==> config.mk <==
export PLATFORM = asap7
export DESIGN_NAME = ecc_field_op_sequencer
export DESIGN_NICKNAME = d
export VERILOG_FILES = /design/src/rtl/ecc_field_op_sequencer_pkg.sv /design/src/rtl/ecc_field_op_sequencer_seq_cycle_counter.sv /design/src/rtl/ecc_field_op_sequencer.sv
export SDC_FILE = /design/constraint.sdc
export NUM_CORES = 1
export LEC_CHECK = 0
export BUFFER_PORTS_ARGS = -buffer_cell BUFx2_ASAP7_75t_R
export CELL_PAD_IN_SITES_DETAIL_PLACEMENT = 1
export CELL_PAD_IN_SITES_GLOBAL_PLACEMENT = 1
export CORE_MARGIN = 0.5
export CORE_UTILIZATION = 48
export CORNER = TC
export CTS_BUF_LIST = BUFx16f_ASAP7_75t_R
export CTS_CLUSTER_DIAMETER = 30
export DETAILED_ROUTE_END_ITERATION = 7
export PLACE_DENSITY = 0.95
export SKIP_LAST_GASP = 1
export SYNTH_ARGS = -nofsm -noshare
export SYNTH_HDL_FRONTEND = slang
export SYNTH_SLANG_ARGS = --single-unit
export TNS_END_PERCENT = 50
==> constraint.sdc <==
# times in ps, capacitances in fF
create_clock -name clk -period 530 [get_ports clk]
set_input_delay 106 -clock clk [delete_from_list [all_inputs] [get_ports clk]]
set_output_delay 106 -clock clk [all_outputs]
set_load 0.5 [all_outputs]
==> src/rtl/ecc_field_op_sequencer_pkg.sv <==
// Shared definitions for the ECC field-operation sequencer: opcodes,
// arithmetic-unit select codes, FSM state encoding, vector indices and
// opcode classification helpers.
package ecc_field_op_sequencer_pkg;

    localparam int unsigned OP_W  = 3;
    localparam int unsigned SEL_W = 3;
    localparam int unsigned CNT_W = 8;

    // Instruction opcodes
    localparam logic [OP_W-1:0] OP_MUL  = 3'b001;
    localparam logic [OP_W-1:0] OP_SQR  = 3'b010;
    localparam logic [OP_W-1:0] OP_RED  = 3'b100;
    localparam logic [OP_W-1:0] OP_SWAP = 3'b101;
    localparam logic [OP_W-1:0] OP_XOR  = 3'b111;

    // select_line codes for the arithmetic unit
    localparam logic [SEL_W-1:0] SEL_NONE = 3'b000;
    localparam logic [SEL_W-1:0] SEL_MUL  = 3'b001;
    localparam logic [SEL_W-1:0] SEL_SQR  = 3'b010;
    localparam logic [SEL_W-1:0] SEL_RED  = 3'b100;
    localparam logic [SEL_W-1:0] SEL_XOR  = 3'b111;

    // Bit positions inside the internal command-strobe vector
    localparam int unsigned CMD_SQR  = 0;
    localparam int unsigned CMD_MUL  = 1;
    localparam int unsigned CMD_RED  = 2;
    localparam int unsigned CMD_SWAP = 3;
    localparam int unsigned CMD_XOR  = 4;
    localparam int unsigned CMD_W    = 5;

    // RAM indices inside the internal address / write-enable vectors
    localparam int unsigned RAM_A = 0;
    localparam int unsigned RAM_B = 1;
    localparam int unsigned RAM_C = 2;
    localparam int unsigned RAM_D = 3;
    localparam int unsigned RAM_N = 4;

    typedef enum logic [2:0] {
        ST_IDLE = 3'd0,
        ST_RD   = 3'd1,
        ST_WAIT = 3'd2,
        ST_WR   = 3'd3,
        ST_HOLD = 3'd4,
        ST_DONE = 3'd5
    } state_t;

    // True for the five opcodes the datapath understands
    function automatic logic op_is_legal(input logic [OP_W-1:0] op);
        return (op == OP_MUL) || (op == OP_SQR) || (op == OP_RED) ||
               (op == OP_SWAP) || (op == OP_XOR);
    endfunction

    // MUL and RED run through HOLD instead of RD/WAIT
    function automatic logic op_is_long(input logic [OP_W-1:0] op);
        return (op == OP_MUL) || (op == OP_RED);
    endfunction

endpackage

==> src/rtl/ecc_field_op_sequencer_seq_cycle_counter.sv <==
// seq_cycle_counter: 8-bit loadable down-counter with a zero flag, used to
// time the WAIT (read latency) and HOLD (multiplier) phases.
// Ports: clk, rst_n (sync, active-low), load/load_val (load a new count),
//        dec (decrement, saturating at zero), zero_c (count is zero).
module seq_cycle_counter
    import ecc_field_op_sequencer_pkg::*;
(
    input  logic             clk,
    input  logic             rst_n,
    input  logic             load,
    input  logic [CNT_W-1:0] load_val,
    input  logic             dec,
    output logic             zero_c
);

    logic [CNT_W-1:0] count_d;
    logic [CNT_W-1:0] count_q;

    // Load has priority over decrement; decrement stops at zero
    always_comb begin
        count_d = count_q;
        if (load) begin
            count_d = load_val;
        end else if (dec && (count_q != '0)) begin
            count_d = count_q - CNT_W'(1);
        end
    end

    always_ff @(posedge clk) begin
        if (!rst_n) begin
            count_q <= '0;
        end else begin
            count_q <= count_d;
        end
    end

    assign zero_c = (count_q == '0);

endmodule

==> src/rtl/ecc_field_op_sequencer.sv <==
// ecc_field_op_sequencer: accepts one field-arithmetic instruction at a time
// over valid/ready and drives the datapath controls (command strobes,
// select_line, byte_pos_A, RAM addresses and write enables) cycle by cycle.
// Ports:
//   clk, rst_n            clock, synchronous active-low reset
//   in_valid/in_ready     instruction handshake
//   in_op, in_src_a, in_src_b, in_dst, in_cd_sel   instruction fields
//   cmd_*                 datapath command strobes (cmd_inv tied low)
//   select_line, byte_pos_A                        arithmetic unit selects
//   b_adbus_A..D, b_w_A..D                         RAM addresses / write enables
//   select_Ram_C/D        SWAP source select
//   busy, done, err       status: in flight, completion pulse, illegal-op pulse
// All outputs are registered from the next state, so a value computed when
// the FSM moves into a state is visible for exactly the cycles of that state.
module ecc_field_op_sequencer
    import ecc_field_op_sequencer_pkg::*;
#(
    parameter int unsigned READ_LAT   = 1,
    parameter int unsigned MUL_CYCLES = 8,
    parameter int unsigned ADDR       = 3
) (
    input  logic            clk,
    input  logic            rst_n,
    input  logic            in_valid,
    output logic            in_ready,
    input  logic [2:0]      in_op,
    input  logic [ADDR-1:0] in_src_a,
    input  logic [ADDR-1:0] in_src_b,
    input  logic [ADDR-1:0] in_dst,
    input  logic            in_cd_sel,
    output logic            cmd_sqr,
    output logic            cmd_mul,
    output logic            cmd_red,
    output logic            cmd_swap,
    output logic            cmd_xor,
    output logic            cmd_inv,
    output logic [2:0]      select_line,
    output logic [1:0]      byte_pos_A,
    output logic [ADDR-1:0] b_adbus_A,
    output logic [ADDR-1:0] b_adbus_B,
    output logic [ADDR-1:0] b_adbus_C,
    output logic [ADDR-1:0] b_adbus_D,
    output logic            b_w_A,
    output logic            b_w_B,
    output logic            b_w_C,
    output logic            b_w_D,
    output logic            select_Ram_C,
    output logic            select_Ram_D,
    output logic            busy,
    output logic            done,
    output logic            err
);

    // FSM state and latched instruction
    state_t            state_d, state_q;
    logic [OP_W-1:0]   op_d, op_q;
    logic [ADDR-1:0]   src_a_d, src_a_q;
    logic [ADDR-1:0]   src_b_d, src_b_q;
    logic [ADDR-1:0]   dst_d, dst_q;
    logic              cd_sel_d, cd_sel_q;
    logic              pass_d, pass_q;

    // Cycle counter controls
    logic              cnt_load_c;
    logic [CNT_W-1:0]  cnt_load_val_c;
    logic              cnt_dec_c;
    logic              cnt_zero_c;
    logic              err_c;

    // Registered outputs
    logic                          in_ready_d, in_ready_q;
    logic                          busy_d, busy_q;
    logic                          done_d, done_q;
    logic                          err_d, err_q;
    logic [CMD_W-1:0]              cmd_d, cmd_q;
    logic [SEL_W-1:0]              sel_d, sel_q;
    logic [1:0]                    byte_pos_d, byte_pos_q;
    logic [RAM_N-1:0][ADDR-1:0]    adbus_d, adbus_q;
    logic [RAM_N-1:0]              we_d, we_q;
    logic [1:0]                    sel_ram_d, sel_ram_q;

    logic                          active_c;
    logic                          wr_c;
    logic [ADDR-1:0]               res_addr_c;

    seq_cycle_counter u_cnt (
        .clk      (clk),
        .rst_n    (rst_n),
        .load     (cnt_load_c),
        .load_val (cnt_load_val_c),
        .dec      (cnt_dec_c),
        .zero_c   (cnt_zero_c)
    );

    // State and instruction registers
    always_ff @(posedge clk) begin
        if (!rst_n) begin
            state_q  <= ST_IDLE;
            op_q     <= '0;
            src_a_q  <= '0;
            src_b_q  <= '0;
            dst_q    <= '0;
            cd_sel_q <= 1'b0;
            pass_q   <= 1'b0;
        end else begin
            state_q  <= state_d;
            op_q     <= op_d;
            src_a_q  <= src_a_d;
            src_b_q  <= src_b_d;
            dst_q    <= dst_d;
            cd_sel_q <= cd_sel_d;
            pass_q   <= pass_d;
        end
    end

    // Next-state logic, instruction capture and counter control
    always_comb begin
        state_d        = state_q;
        op_d           = op_q;
        src_a_d        = src_a_q;
        src_b_d        = src_b_q;
        dst_d          = dst_q;
        cd_sel_d       = cd_sel_q;
        pass_d         = pass_q;
        cnt_load_c     = 1'b0;
        cnt_load_val_c = '0;
        cnt_dec_c      = 1'b0;
        err_c          = 1'b0;

        case (state_q)
            ST_IDLE: begin
                if (in_valid && in_ready_q) begin
                    if (op_is_legal(in_op)) begin
                        op_d     = in_op;
                        src_a_d  = in_src_a;
                        src_b_d  = in_src_b;
                        dst_d    = in_dst;
                        cd_sel_d = in_cd_sel;
                        pass_d   = 1'b0;
                        if (op_is_long(in_op)) begin
                            state_d        = ST_HOLD;
                            cnt_load_c     = 1'b1;
                            cnt_load_val_c = CNT_W'(MUL_CYCLES - 1);
                        end else begin
                            state_d = ST_RD;
                        end
                    end else begin
                        err_c = 1'b1;
                    end
                end
            end
            ST_RD: begin
                state_d        = ST_WAIT;
                cnt_load_c     = 1'b1;
                cnt_load_val_c = CNT_W'(READ_LAT - 1);
            end
            ST_WAIT, ST_HOLD: begin
                if (cnt_zero_c) begin
                    state_d = ST_WR;
                end else begin
                    cnt_dec_c = 1'b1;
                end
            end
            ST_WR: begin
                // SQR needs a second pass for the upper half
                if ((op_q == OP_SQR) && !pass_q) begin
                    state_d = ST_RD;
                    pass_d  = 1'b1;
                end else begin
                    state_d = ST_DONE;
                end
            end
            ST_DONE: begin
                state_d = ST_IDLE;
            end
            default: begin
                state_d = ST_IDLE;
            end
        endcase
    end

    // SQR pass 1 writes the word after dst, wrapping within the RAM
    assign res_addr_c = dst_d + ADDR'(pass_d);

    // Output decode for the state being entered
    always_comb begin
        in_ready_d = (state_d == ST_IDLE);
        busy_d     = (state_d != ST_IDLE);
        done_d     = (state_d == ST_DONE);
        err_d      = err_c;
        cmd_d      = '0;
        sel_d      = SEL_NONE;
        byte_pos_d = '0;
        adbus_d    = '0;
        we_d       = '0;
        sel_ram_d  = '0;
        active_c   = (state_d == ST_RD) || (state_d == ST_WAIT) ||
                     (state_d == ST_WR) || (state_d == ST_HOLD);
        wr_c       = (state_d == ST_WR);

        if (active_c) begin
            case (op_d)
                OP_XOR: begin
                    cmd_d[CMD_XOR]  = 1'b1;
                    sel_d           = SEL_XOR;
                    adbus_d[RAM_A]  = src_a_d;
                    adbus_d[RAM_B]  = src_b_d;
                end
                OP_SQR: begin
                    cmd_d[CMD_SQR]  = 1'b1;
                    sel_d           = SEL_SQR;
                    adbus_d[RAM_A]  = src_a_d;
                    byte_pos_d      = {1'b0, pass_d};
                end
                OP_MUL: begin
                    cmd_d[CMD_MUL]  = 1'b1;
                    sel_d           = SEL_MUL;
                    adbus_d[RAM_A]  = src_a_d;
                    adbus_d[RAM_B]  = src_b_d;
                end
                OP_RED: begin
                    cmd_d[CMD_RED]  = 1'b1;
                    sel_d           = SEL_RED;
                    adbus_d[RAM_A]  = src_a_d;
                    adbus_d[RAM_B]  = src_b_d;
                end
                OP_SWAP: begin
                    cmd_d[CMD_SWAP] = 1'b1;
                    adbus_d[RAM_A]  = dst_d;
                    adbus_d[RAM_B]  = dst_d;
                end
                default: begin
                end
            endcase

            // SWAP reads C/D and writes A+B; everything else writes C/D
            if (op_d == OP_SWAP) begin
                if (cd_sel_d) begin
                    sel_ram_d[1]   = 1'b1;
                    adbus_d[RAM_D] = src_a_d;
                end else begin
                    sel_ram_d[0]   = 1'b1;
                    adbus_d[RAM_C] = src_a_d;
                end
                we_d[RAM_A] = wr_c;
                we_d[RAM_B] = wr_c;
            end else if (cd_sel_d) begin
                adbus_d[RAM_D] = res_addr_c;
                we_d[RAM_D]    = wr_c;
            end else begin
                adbus_d[RAM_C] = res_addr_c;
                we_d[RAM_C]    = wr_c;
            end
        end
    end

    // Output registers
    always_ff @(posedge clk) begin
        if (!rst_n) begin
            in_ready_q <= 1'b0;
            busy_q     <= 1'b0;
            done_q     <= 1'b0;
            err_q      <= 1'b0;
            cmd_q      <= '0;
            sel_q      <= '0;
            byte_pos_q <= '0;
            adbus_q    <= '0;
            we_q       <= '0;
            sel_ram_q  <= '0;
        end else begin
            in_ready_q <= in_ready_d;
            busy_q     <= busy_d;
            done_q     <= done_d;
            err_q      <= err_d;
            cmd_q      <= cmd_d;
            sel_q      <= sel_d;
            byte_pos_q <= byte_pos_d;
            adbus_q    <= adbus_d;
            we_q       <= we_d;
            sel_ram_q  <= sel_ram_d;
        end
    end

    assign in_ready     = in_ready_q;
    assign busy         = busy_q;
    assign done         = done_q;
    assign err          = err_q;
    assign cmd_sqr      = cmd_q[CMD_SQR];
    assign cmd_mul      = cmd_q[CMD_MUL];
    assign cmd_red      = cmd_q[CMD_RED];
    assign cmd_swap     = cmd_q[CMD_SWAP];
    assign cmd_xor      = cmd_q[CMD_XOR];
    assign cmd_inv      = 1'b0;
    assign select_line  = sel_q;
    assign byte_pos_A   = byte_pos_q;
    assign b_adbus_A    = adbus_q[RAM_A];
    assign b_adbus_B    = adbus_q[RAM_B];
    assign b_adbus_C    = adbus_q[RAM_C];
    assign b_adbus_D    = adbus_q[RAM_D];
    assign b_w_A        = we_q[RAM_A];
    assign b_w_B        = we_q[RAM_B];
    assign b_w_C        = we_q[RAM_C];
    assign b_w_D        = we_q[RAM_D];
    assign select_Ram_C = sel_ram_q[0];
    assign select_Ram_D = sel_ram_q[1];

endmodule

==> impl_results.md, run 1 <==
- Drt first pass iters: 4
- Gpl congestion: 0.538
- CP required: 566 ps
- Starting Density: 48.6%
- Lkg Pwr: 44.2 nW
- Post-synthesis sequential area ratio: 39.1%
- Final slew viol count: 0
- Yosys warning total: 1
- Startpoint Class: flop
- M3 global-route usage: 19.3%
- Vias in the first global route: 2664
- M2 usage: 23.0%
- Fin. Hold Viols: 0
- Fin worst setup slack: 103 ps
- CP startpoint: state_q[1]
- Inserted Clock Buffers: 5
- Cts-stage hold buffer count: 0
- Instance area at placement: 44.5 µm²
- Layout Nets: 374
- 1st-iter DRT viols: 73
- Fin crit share: 80.6%
- Post-synth ARST share: 0%
- ANT nets after route: 0
- I/O Pins: 49
- HP Class: reg -> reg
- Post-place setup slack: 87.9 ps
- PortBufs: 46
- Antenna cell count: 0
- Vias: 2843
- Area growth from synthesis to final layout: 13.6%
- Final instance area: 46.5 µm²
- #FFs+latches synth: 55
- Drt drc: 0
- Root cell of the clock tree: BUFx16f
- Post-layout min period: 427 ps
- Placed cells: 418
- Die Height: 10.2 µm
- Fmax: 2.34 GHz
- Gr usage total: 9.61%
- Final core occ: 55.2%
- Core Rows: 34
- Cell area after synthesis: 41.0 µm²
- Post-cts resize count: 0
- Postcts setup bufs: 0
- Vias per cell: 6.69
- Final HPWL DP: 584 µm
- Clk sinks: 55
- Pwr dens: 7990 mW/mm²
- CTS tree: built
- Hold path start: u_cnt.count_q[7]
- M4 GRT Util: 2.05%
- Status: finished clean
- Largest net degree at the start of global routing: 22
- Unique masters post-synth: 41
- Clock skew: 3.70 ps
- CTS max path bufs: 2
- Core area: 84.3 µm²
- Clock latency on the worst-skew pair: 42 ps
- First-pass GRT wire length: 1250 µm
- Most used DFF post-synth: DFFHQNx1
- Critical path class: reg -> reg
- GRT overflow: 0
- Worst-Margin Slew: 88.1 ps
- Share of layout cells above drive strength 1: 38.1%
- H-tree depth: 2
- Cells after Synth: 321
- Setup TNS: 0 ps
- Post-synthesis average cell area: 0.128 µm²
- Slew HR: 72.5%
- Final setup viols: 0
- Clock transition at the registers of the reported paths: 12 ps
- VDD IR max: 2.48 mV
- Arr. time, crit path: 463 ps
- Final cell count without fillers: 425
- Worst Path Max Fanout: 16
- Crit. End Element: flop
- Die area: 105 µm²
- Layer with the highest usage: M2
- Unrepaired setup endpoints after global routing: false
- Max Cap Violations: 0
- R2R Path Start: state_q[1]
- Width of the die: 10.2 µm
- DRT Wirelength: 775 µm
- DR WL/cell: 1.82 µm
[flip-flops by register name (all words and copies together) (netlist names), 2 cells and up]
| name | flops |
|---|---|
| u_cnt.count_q | 8 |
| cmd_q | 5 |
| b_adbus_A | 3 |
| b_adbus_B | 3 |
| b_adbus_C | 3 |
| b_adbus_D | 3 |
| dst_q | 3 |
| op_q | 3 |
| select_line | 3 |
| src_a_q | 3 |
| src_b_q | 3 |
| state_q | 3 |
| we_q | 3 |
| sel_ram_q | 2 |
[cells in the mapped netlist (2+ instances only)]
| cell | number | area share [%] |
|---|---|---|
| OR3x1 | 17 | 3.6 |
| XOR2x2 | 5 | 2.0 |
| AO22x1 | 3 | 0.96 |
| AND4x2 | 5 | 1.4 |
| INVx1 | 56 | 6.0 |
| BUFx3 | 3 | 0.64 |
| OA211x2 | 10 | 2.8 |
| AO221x1 | 3 | 1.1 |
| OR4x1 | 5 | 1.2 |
| OR2x2 | 2 | 0.43 |
| NOR2x1 | 11 | 2.3 |
| BUFx2 | 8 | 1.4 |
| OA31x2 | 4 | 2.1 |
| XNOR2x2 | 6 | 2.3 |
| AND3x1 | 22 | 4.7 |
| AND2x2 | 26 | 5.6 |
| AND4x1 | 7 | 1.7 |
| DFFHQNx1 | 55 | 39 |
| INVx4 | 2 | 0.43 |
| AND5x1 | 2 | 0.57 |
| BUFx4f | 2 | 0.57 |
| AO21x1 | 12 | 2.6 |
| OAI21x1 | 3 | 0.85 |
| BUFx6f | 5 | 1.8 |
| AO21x2 | 2 | 0.50 |
| AOI21x1 | 7 | 2.0 |
| AND3x2 | 3 | 0.75 |
| NAND2x1 | 7 | 1.5 |
| AOI211x1 | 4 | 1.7 |
| OA21x2 | 13 | 3.2 |
[final timing paths]
kind | to | slack (ps) | depth (start not counted)
max | select_line[2] | 103 | 7
min | u_cnt.count_q[7] | 51 | 1
max reg2reg | select_line[2] | 103 | 7
min reg2reg | u_cnt.count_q[7] | 51 | 1
[final cells by class]
| class | instances | area [µm²] |
|---|---|---|
| timing repair buffer | 46 | 3.35 |
| clock inverter | 1 | 0.0729 |
| multi-input combinational | 188 | 20.4 |
| tie | 2 | 0.0875 |
| sequential | 55 | 16.0 |
| fill | 630 | 37.7 |
| clock buffer | 6 | 1.92 |
| inverter | 59 | 2.68 |
| tap | 68 | 1.98 |
[power breakdown]
| part | internal [mW] | switching (mW) | total (mW) |
|---|---|---|---|
| Combinational | 0.0432 | 0.0590 | 0.102 |
| Clock | 0.0789 | 0.0444 | 0.123 |
| Sequential | 0.139 | 0.00736 | 0.146 |
| Total | 0.261 | 0.111 | 0.372 |
[worst max-delay path, cell delays in order, from the launching register on]
cell      delay, ps
DFFHQNx1         81
AND3x2           48
AND3x4           44
AO32x1           48
NOR2x2           31
FAx1             80
OA211x2          65
AND3x2           20
[layout by cell type (no fill, tap or decap), drive strengths merged]
master  instances
NOR2           12
OA31            4
AO21           14
AO22            3
XNOR2           7
AND2           26
NAND2           7
XOR2            5
AND5            3
OR3            17
TIELO           2
AND4           12
OR4             6
AND3           26
AOI211          4
AOI21           7
AO32            1
OR5             1
OAI21           3
AO221           3
OR2             2
INV            60
OA21           13
NAND3           1
OA211          10
FA              1
BUF            52
DFFHQN         55
[layer usage]
layer | vias up | wire length (µm)
M3 | 161 | 378
M5 | 0 | 24
M1 | 1132 | -
M7 | - | 0
M6 | 0 | 0
M2 | 1516 | 307
M4 | 34 | 64
[cell families after synthesis]
kind of cell    count (synthesis)  synth area share, %
flops                          55                 39.1
xor+xnor                       12                 4.73
buf+inv                        77                 11.0
other cells                     1                0.107
compound gates                 62                 18.1
fa+ha+maj                       1                0.498
simple gates                  113                 26.4
[stage by stage]
step           power [mW]  hold slack, ps
5_1_grt             0.382            54.5
3_3_place_gp        0.249            51.0
2_1_floorplan       0.241            49.0
3_5_place_dp        0.251            51.8
6_report            0.372            51.3
4_1_cts             0.372            51.8
Note: power is estimated with default switching activity, not from simulation.
==> inputs of run 2 (changes only) <==
CORE_UTILIZATION = 45   (was 48)
PLACE_DENSITY = 0.91   (was 0.95)
clock period = 435 ps   (was 530 ps; I/O delays follow)
==> impl_results.md, run 2 (synthesis gave the netlist of run 1 again) <==
- Status: finished clean
- R2R Path Start: state_q[1]
- Final setup viols: 0
- Setup TNS: 0 ps
- CTS max path bufs: 2
- Largest net degree at the start of global routing: 22
- Post-layout min period: 387 ps
- Starting Density: 45.9%
- Gpl congestion: 0.523
- Reg area: 16.0 µm²
- DRT Wirelength: 755 µm
- Hold path start: u_cnt.count_q[7]
- Max Cap Violations: 0
- Worst path bufs/invs: 1
- Crit. End Element: flop
- Critical Path, Cell by Cell: AND3x2 > AND3x4 > AO32x1 > NOR2x2 > FAx1 > BUFx3 > AO22x1 > AND2x2
- H-tree depth: 2
- CP peak stage delay: 79 ps
- 1st-iter DRT viols: 74
- DR WL/cell: 1.75 µm
- GRT overflow: 0
- Postcts setup bufs: 0
- Startpoint Class: flop
- Fin. Hold Viols: 0
- Fill cell count: 637
- Width of the die: 10.5 µm
- Final cell count without fillers: 431
- Most frequent cells in the layout: 58 x INVx1, 55 x DFFHQNx1, 46 x BUFx2, 26 x AND2x2, 22 x AND3x1
- Top Layer Used: M5
- Root cell of the clock tree: BUFx16f
- Largest regs: u_cnt.count_q x8, cmd_q x5
- M3 wire length: 400 µm
- Worst Hold Path EP: u_cnt.count_q[7]
- Instance area at placement: 44.9 µm²
- Vias: 2777
- HP Class: reg -> reg
- Fmax: 2.58 GHz
- Die Height: 10.5 µm
- Inserted Clock Buffers: 5
- Final instance area: 46.6 µm²
- Final core occ: 52.2%
- Max FFs per register: 8
- Final slew viol count: 0
- Wire length on M2: 274 µm
- Critical path class: reg -> reg
- Placed cells: 423
- Gr usage total: 8.65%
- Fin crit share: 89.0%
- Crit-path leading delay family: simple AND/OR/NAND/NOR gates
- First-pass GRT wire length: 1220 µm
- PortBufs: 46
- Slew HR: 73.1%
- CP required: 471 ps
- Worst-case reg-to-reg path depth: 8
- Clock latency on the worst-skew pair: 41 ps
- Worst Path Max Fanout: 16
- Layout Nets: 377
- Vias in the first global route: 2782
- ANT nets after route: 0
- Worst-Margin Slew: 86.2 ps
- Drt first pass iters: 3
- Cts-stage hold buffer count: 0
- Share of layout cells above drive strength 1: 38.2%
- Comb power frac: 29.1%
- Final HPWL DP: 597 µm
- Clock skew: 2.63 ps
- Antenna cell count: 0
- Switching part of the total: 30.4%
- Clk sinks: 55
- VDD IR max: 3.21 mV
- Worst reg2reg endpoint: b_adbus_A[0]
- Drt drc: 0
- Area of the multi-input gates: 20.4 µm²
- Die area: 111 µm²
- Int Power: 306 µW
- Core area: 89.3 µm²
- Sequential Power Share: 40.5%
- Pwr dens: 9450 mW/mm²
- FF-to-FF setup slack: 48 ps
- M4 wire len: 61 µm
- P_sw: 134 µW
- Commonest non-fill, non-tap cell in the layout: INVx1
- Area growth from synthesis to final layout: 13.8%
- Reg with most FFs: u_cnt.count_q
- CP max-delay cell: DFFHQNx1
- Lkg Pwr: 44.2 nW
- Clock power share: 30.4%
- Arr. time, crit path: 424 ps
- Worst hold stages: 1
- Vias per cell: 6.44
- CTS tree: built
- Clock transition at the registers of the reported paths: 12 ps
- Core Rows: 35
- Unrepaired setup endpoints after global routing: false
- Hold_ws: 51.9 ps
- Post-cts resize count: 0
- I/O Pins: 49
[run 2: layout make-up]
class	instances	share of cell area, %
Multi-Input combinational cell	188	43.8
Sequential cell	55	34.4
Inverter	59	5.76
Tap cell	70	4.38
Clock inverter	3	0.313
Tie cell	2	0.188
Clock buffer	5	3.44
Timing Repair Buffer	49	7.76
[run 2: power groups by stage]
| stage | registers (mW) | logic [mW] | clock network (mW) |
|---|---|---|---|
| 6_report | 0.178 | 0.128 | 0.134 |
| 5_1_grt | 0.179 | 0.134 | 0.140 |
| 3_3_place_gp | 0.182 | 0.125 | 0 |
| 3_5_place_dp | 0.182 | 0.127 | 0 |
| 4_1_cts | 0.178 | 0.128 | 0.136 |
| 2_1_floorplan | 0.179 | 0.115 | 0 |
[run 2: worst max path at each step]
stage / startpoint / end / slack (ps) / cells after the start
detailed placement: in_op[0] / select_line[1] / 40 / 8
finish: state_q[1] / b_adbus_A[0] / 48 / 8
floorplan: in_op[0] / select_line[1] / 66 / 8
CTS: state_q[1] / b_adbus_A[0] / 48 / 8
global route: state_q[0] / b_adbus_A[1] / 33 / 8
global placement: in_op[0] / select_line[1] / 49 / 8
[run 2: routing by layer]
| layer | vias up | track usage [%] |
|---|---|---|
| M7 | - | 0 |
| M2 | 1482 | 17.5 |
| M5 | 0 | 2.39 |
| M1 | 1140 | - |
| M3 | 130 | 19.6 |
| M4 | 25 | 2.12 |
| M6 | 0 | 0 |
[run 2: per-stage QoR]
step | setup WS [ps] | power [mW]
4_1_cts | 48.2 | 0.442
6_report | 47.7 | 0.441
3_3_place_gp | 48.8 | 0.307
5_1_grt | 32.6 | 0.453
2_1_floorplan | 65.8 | 0.293
3_5_place_dp | 39.9 | 0.310
==> inputs of run 3 (changes only) <==
PLACE_DENSITY = default   (was 0.91)
PLACE_DENSITY_LB_ADDON = 0.1   (was default)
==> impl_results.md, run 3 (synthesis gave the netlist of run 1 again) <==
- Die Height: 10.5 µm
- Layout Nets: 378
- CTS tree: built
- Fmax: 2.62 GHz
- Final HPWL DP: 572 µm
- Final setup viols: 0
- Clk sinks: 55
- Int Power: 309 µW
- Core area: 89.3 µm²
- Drt first pass iters: 4
- Post-cts resize count: 0
- Post-layout min period: 382 ps
- ANT nets after route: 0
- Post-place setup slack: 41.5 ps
- I/O Pins: 49
- Fin. Hold Viols: 0
- H-tree depth: 2
- P_sw: 140 µW
- Worst-Margin Slew: 82.7 ps
- First-pass GRT wire length: 1180 µm
- Comb power frac: 29.0%
- Clock power share: 31.8%
- VDD IR max: 3.04 mV
- Die area: 111 µm²
- Crit. End Element: flop
- Vias: 2742
- Cts-stage hold buffer count: 0
- Lkg Pwr: 44.6 nW
- Fill cell count: 634
- Slew HR: 74.2%
- M3 wire length: 360 µm
- Max FFs per register: 8
- Setup TNS: 0 ps
- Postcts setup bufs: 0
- PortBufs: 46
- Gr usage total: 8.39%
- DRT Wirelength: 735 µm
- Reg with most FFs: u_cnt.count_q
- Most frequent cells in the layout: 56 x INVx1, 55 x DFFHQNx1, 46 x BUFx2, 26 x AND2x2, 22 x AND3x1
- Status: finished clean
- Drt drc: 0
- M4 wire len: 40 µm
- Sequential Power Share: 39.2%
- Worst Path Max Fanout: 16
- Root cell of the clock tree: BUFx16f
- Switching part of the total: 31.1%
- Arr. time, crit path: 410 ps
- Core Rows: 35
- Fin crit share: 87.8%
- Largest regs: u_cnt.count_q x8, cmd_q x5
- CP required: 464 ps
- CTS max path bufs: 2
- HP Class: reg -> reg
- Gpl congestion: 0.534
- Final slew viol count: 0
- Antenna cell count: 0
- Max Cap Violations: 0
- Pwr dens: 9540 mW/mm²
- Vias in the first global route: 2632
- Area growth from synthesis to final layout: 14.8%
- Startpoint Class: flop
- Inserted Clock Buffers: 5
- Share of layout cells above drive strength 1: 39.0%
- Unrepaired setup endpoints after global routing: false
- Fin worst setup slack: 53.2 ps
- GRT overflow: 0
- Clock skew: 3.07 ps
- DR WL/cell: 1.70 µm
- 1st-iter DRT viols: 47
- Commonest non-fill, non-tap cell in the layout: INVx1
- Vias per cell: 6.35
- Wire length on M2: 313 µm
- Clock transition at the registers of the reported paths: 14 ps
- Clock latency on the worst-skew pair: 42 ps
- Width of the die: 10.5 µm
- Largest net degree at the start of global routing: 22
- Critical path class: reg -> reg
- Starting Density: 45.9%
[run 3: path summary, 6_finish.rpt]
path                          from               end  slack, ps  cells after the start
hold / removal    u_cnt.count_q[7]  u_cnt.count_q[7]         52                      1
hold reg to reg   u_cnt.count_q[7]  u_cnt.count_q[7]         52                      1
setup reg to reg        state_q[2]    select_line[1]         53                      7
setup / recovery        state_q[2]    select_line[1]         53                      7
[run 3: per-stage QoR]
stage / power (mW) / instance area (µm²) / utilization [%] / hold WS [ps] / std cells
global route: 0.460 / 47.0 / 52.7 / 54.8 / 432
CTS: 0.451 / 47.0 / 52.7 / 52.3 / 432
floorplan: 0.293 / 41.0 / - / 49.0 / 322
detailed placement: 0.310 / 45.0 / 50.3 / 52.1 / 424
finish: 0.449 / 47.0 / 52.7 / 51.6 / 432
global placement: 0.309 / 45.0 / 50.3 / 51.4 / 424
[run 3: worst max-delay path, cell delays in order (launching register included)]
cell	delay, ps
DFFHQNx1	78
AND3x2	44
AND3x4	43
AO32x1	47
NOR2x2	30
FAx1	50
OA211x2	36
AND4x2	34
[run 3: layout make-up]
cell class	count	area [µm²]	share of cell area (%)
Clock buffer	5	1.60	3.41
Clock inverter	3	0.481	1.02
Inverter	59	2.68	5.70
Multi-Input combinational cell	188	20.4	43.4
Sequential cell	55	16.0	34.1
Tap cell	70	2.04	4.34
Tie cell	2	0.0875	0.186
Timing Repair Buffer	50	3.70	7.87
[run 3: routing by layer]
layer | global-route usage, % | part of all wire, %
M4 | 2.38 | 5.4
M3 | 17.0 | 49
M2 | 19.0 | 43
M5 | 2.35 | 2.7
M6 | 0 | 0
M7 | 0 | 0
[run 3: power by group through the flow]
| stage | registers, mW | clock network [mW] | logic [mW] |
|---|---|---|---|
| after floorplan | 0.179 | 0 | 0.115 |
| after global placement | 0.180 | 0 | 0.129 |
| after detailed placement | 0.180 | 0 | 0.130 |
| after CTS | 0.176 | 0.144 | 0.130 |
| after global routing | 0.176 | 0.147 | 0.137 |
| final | 0.176 | 0.143 | 0.130 |
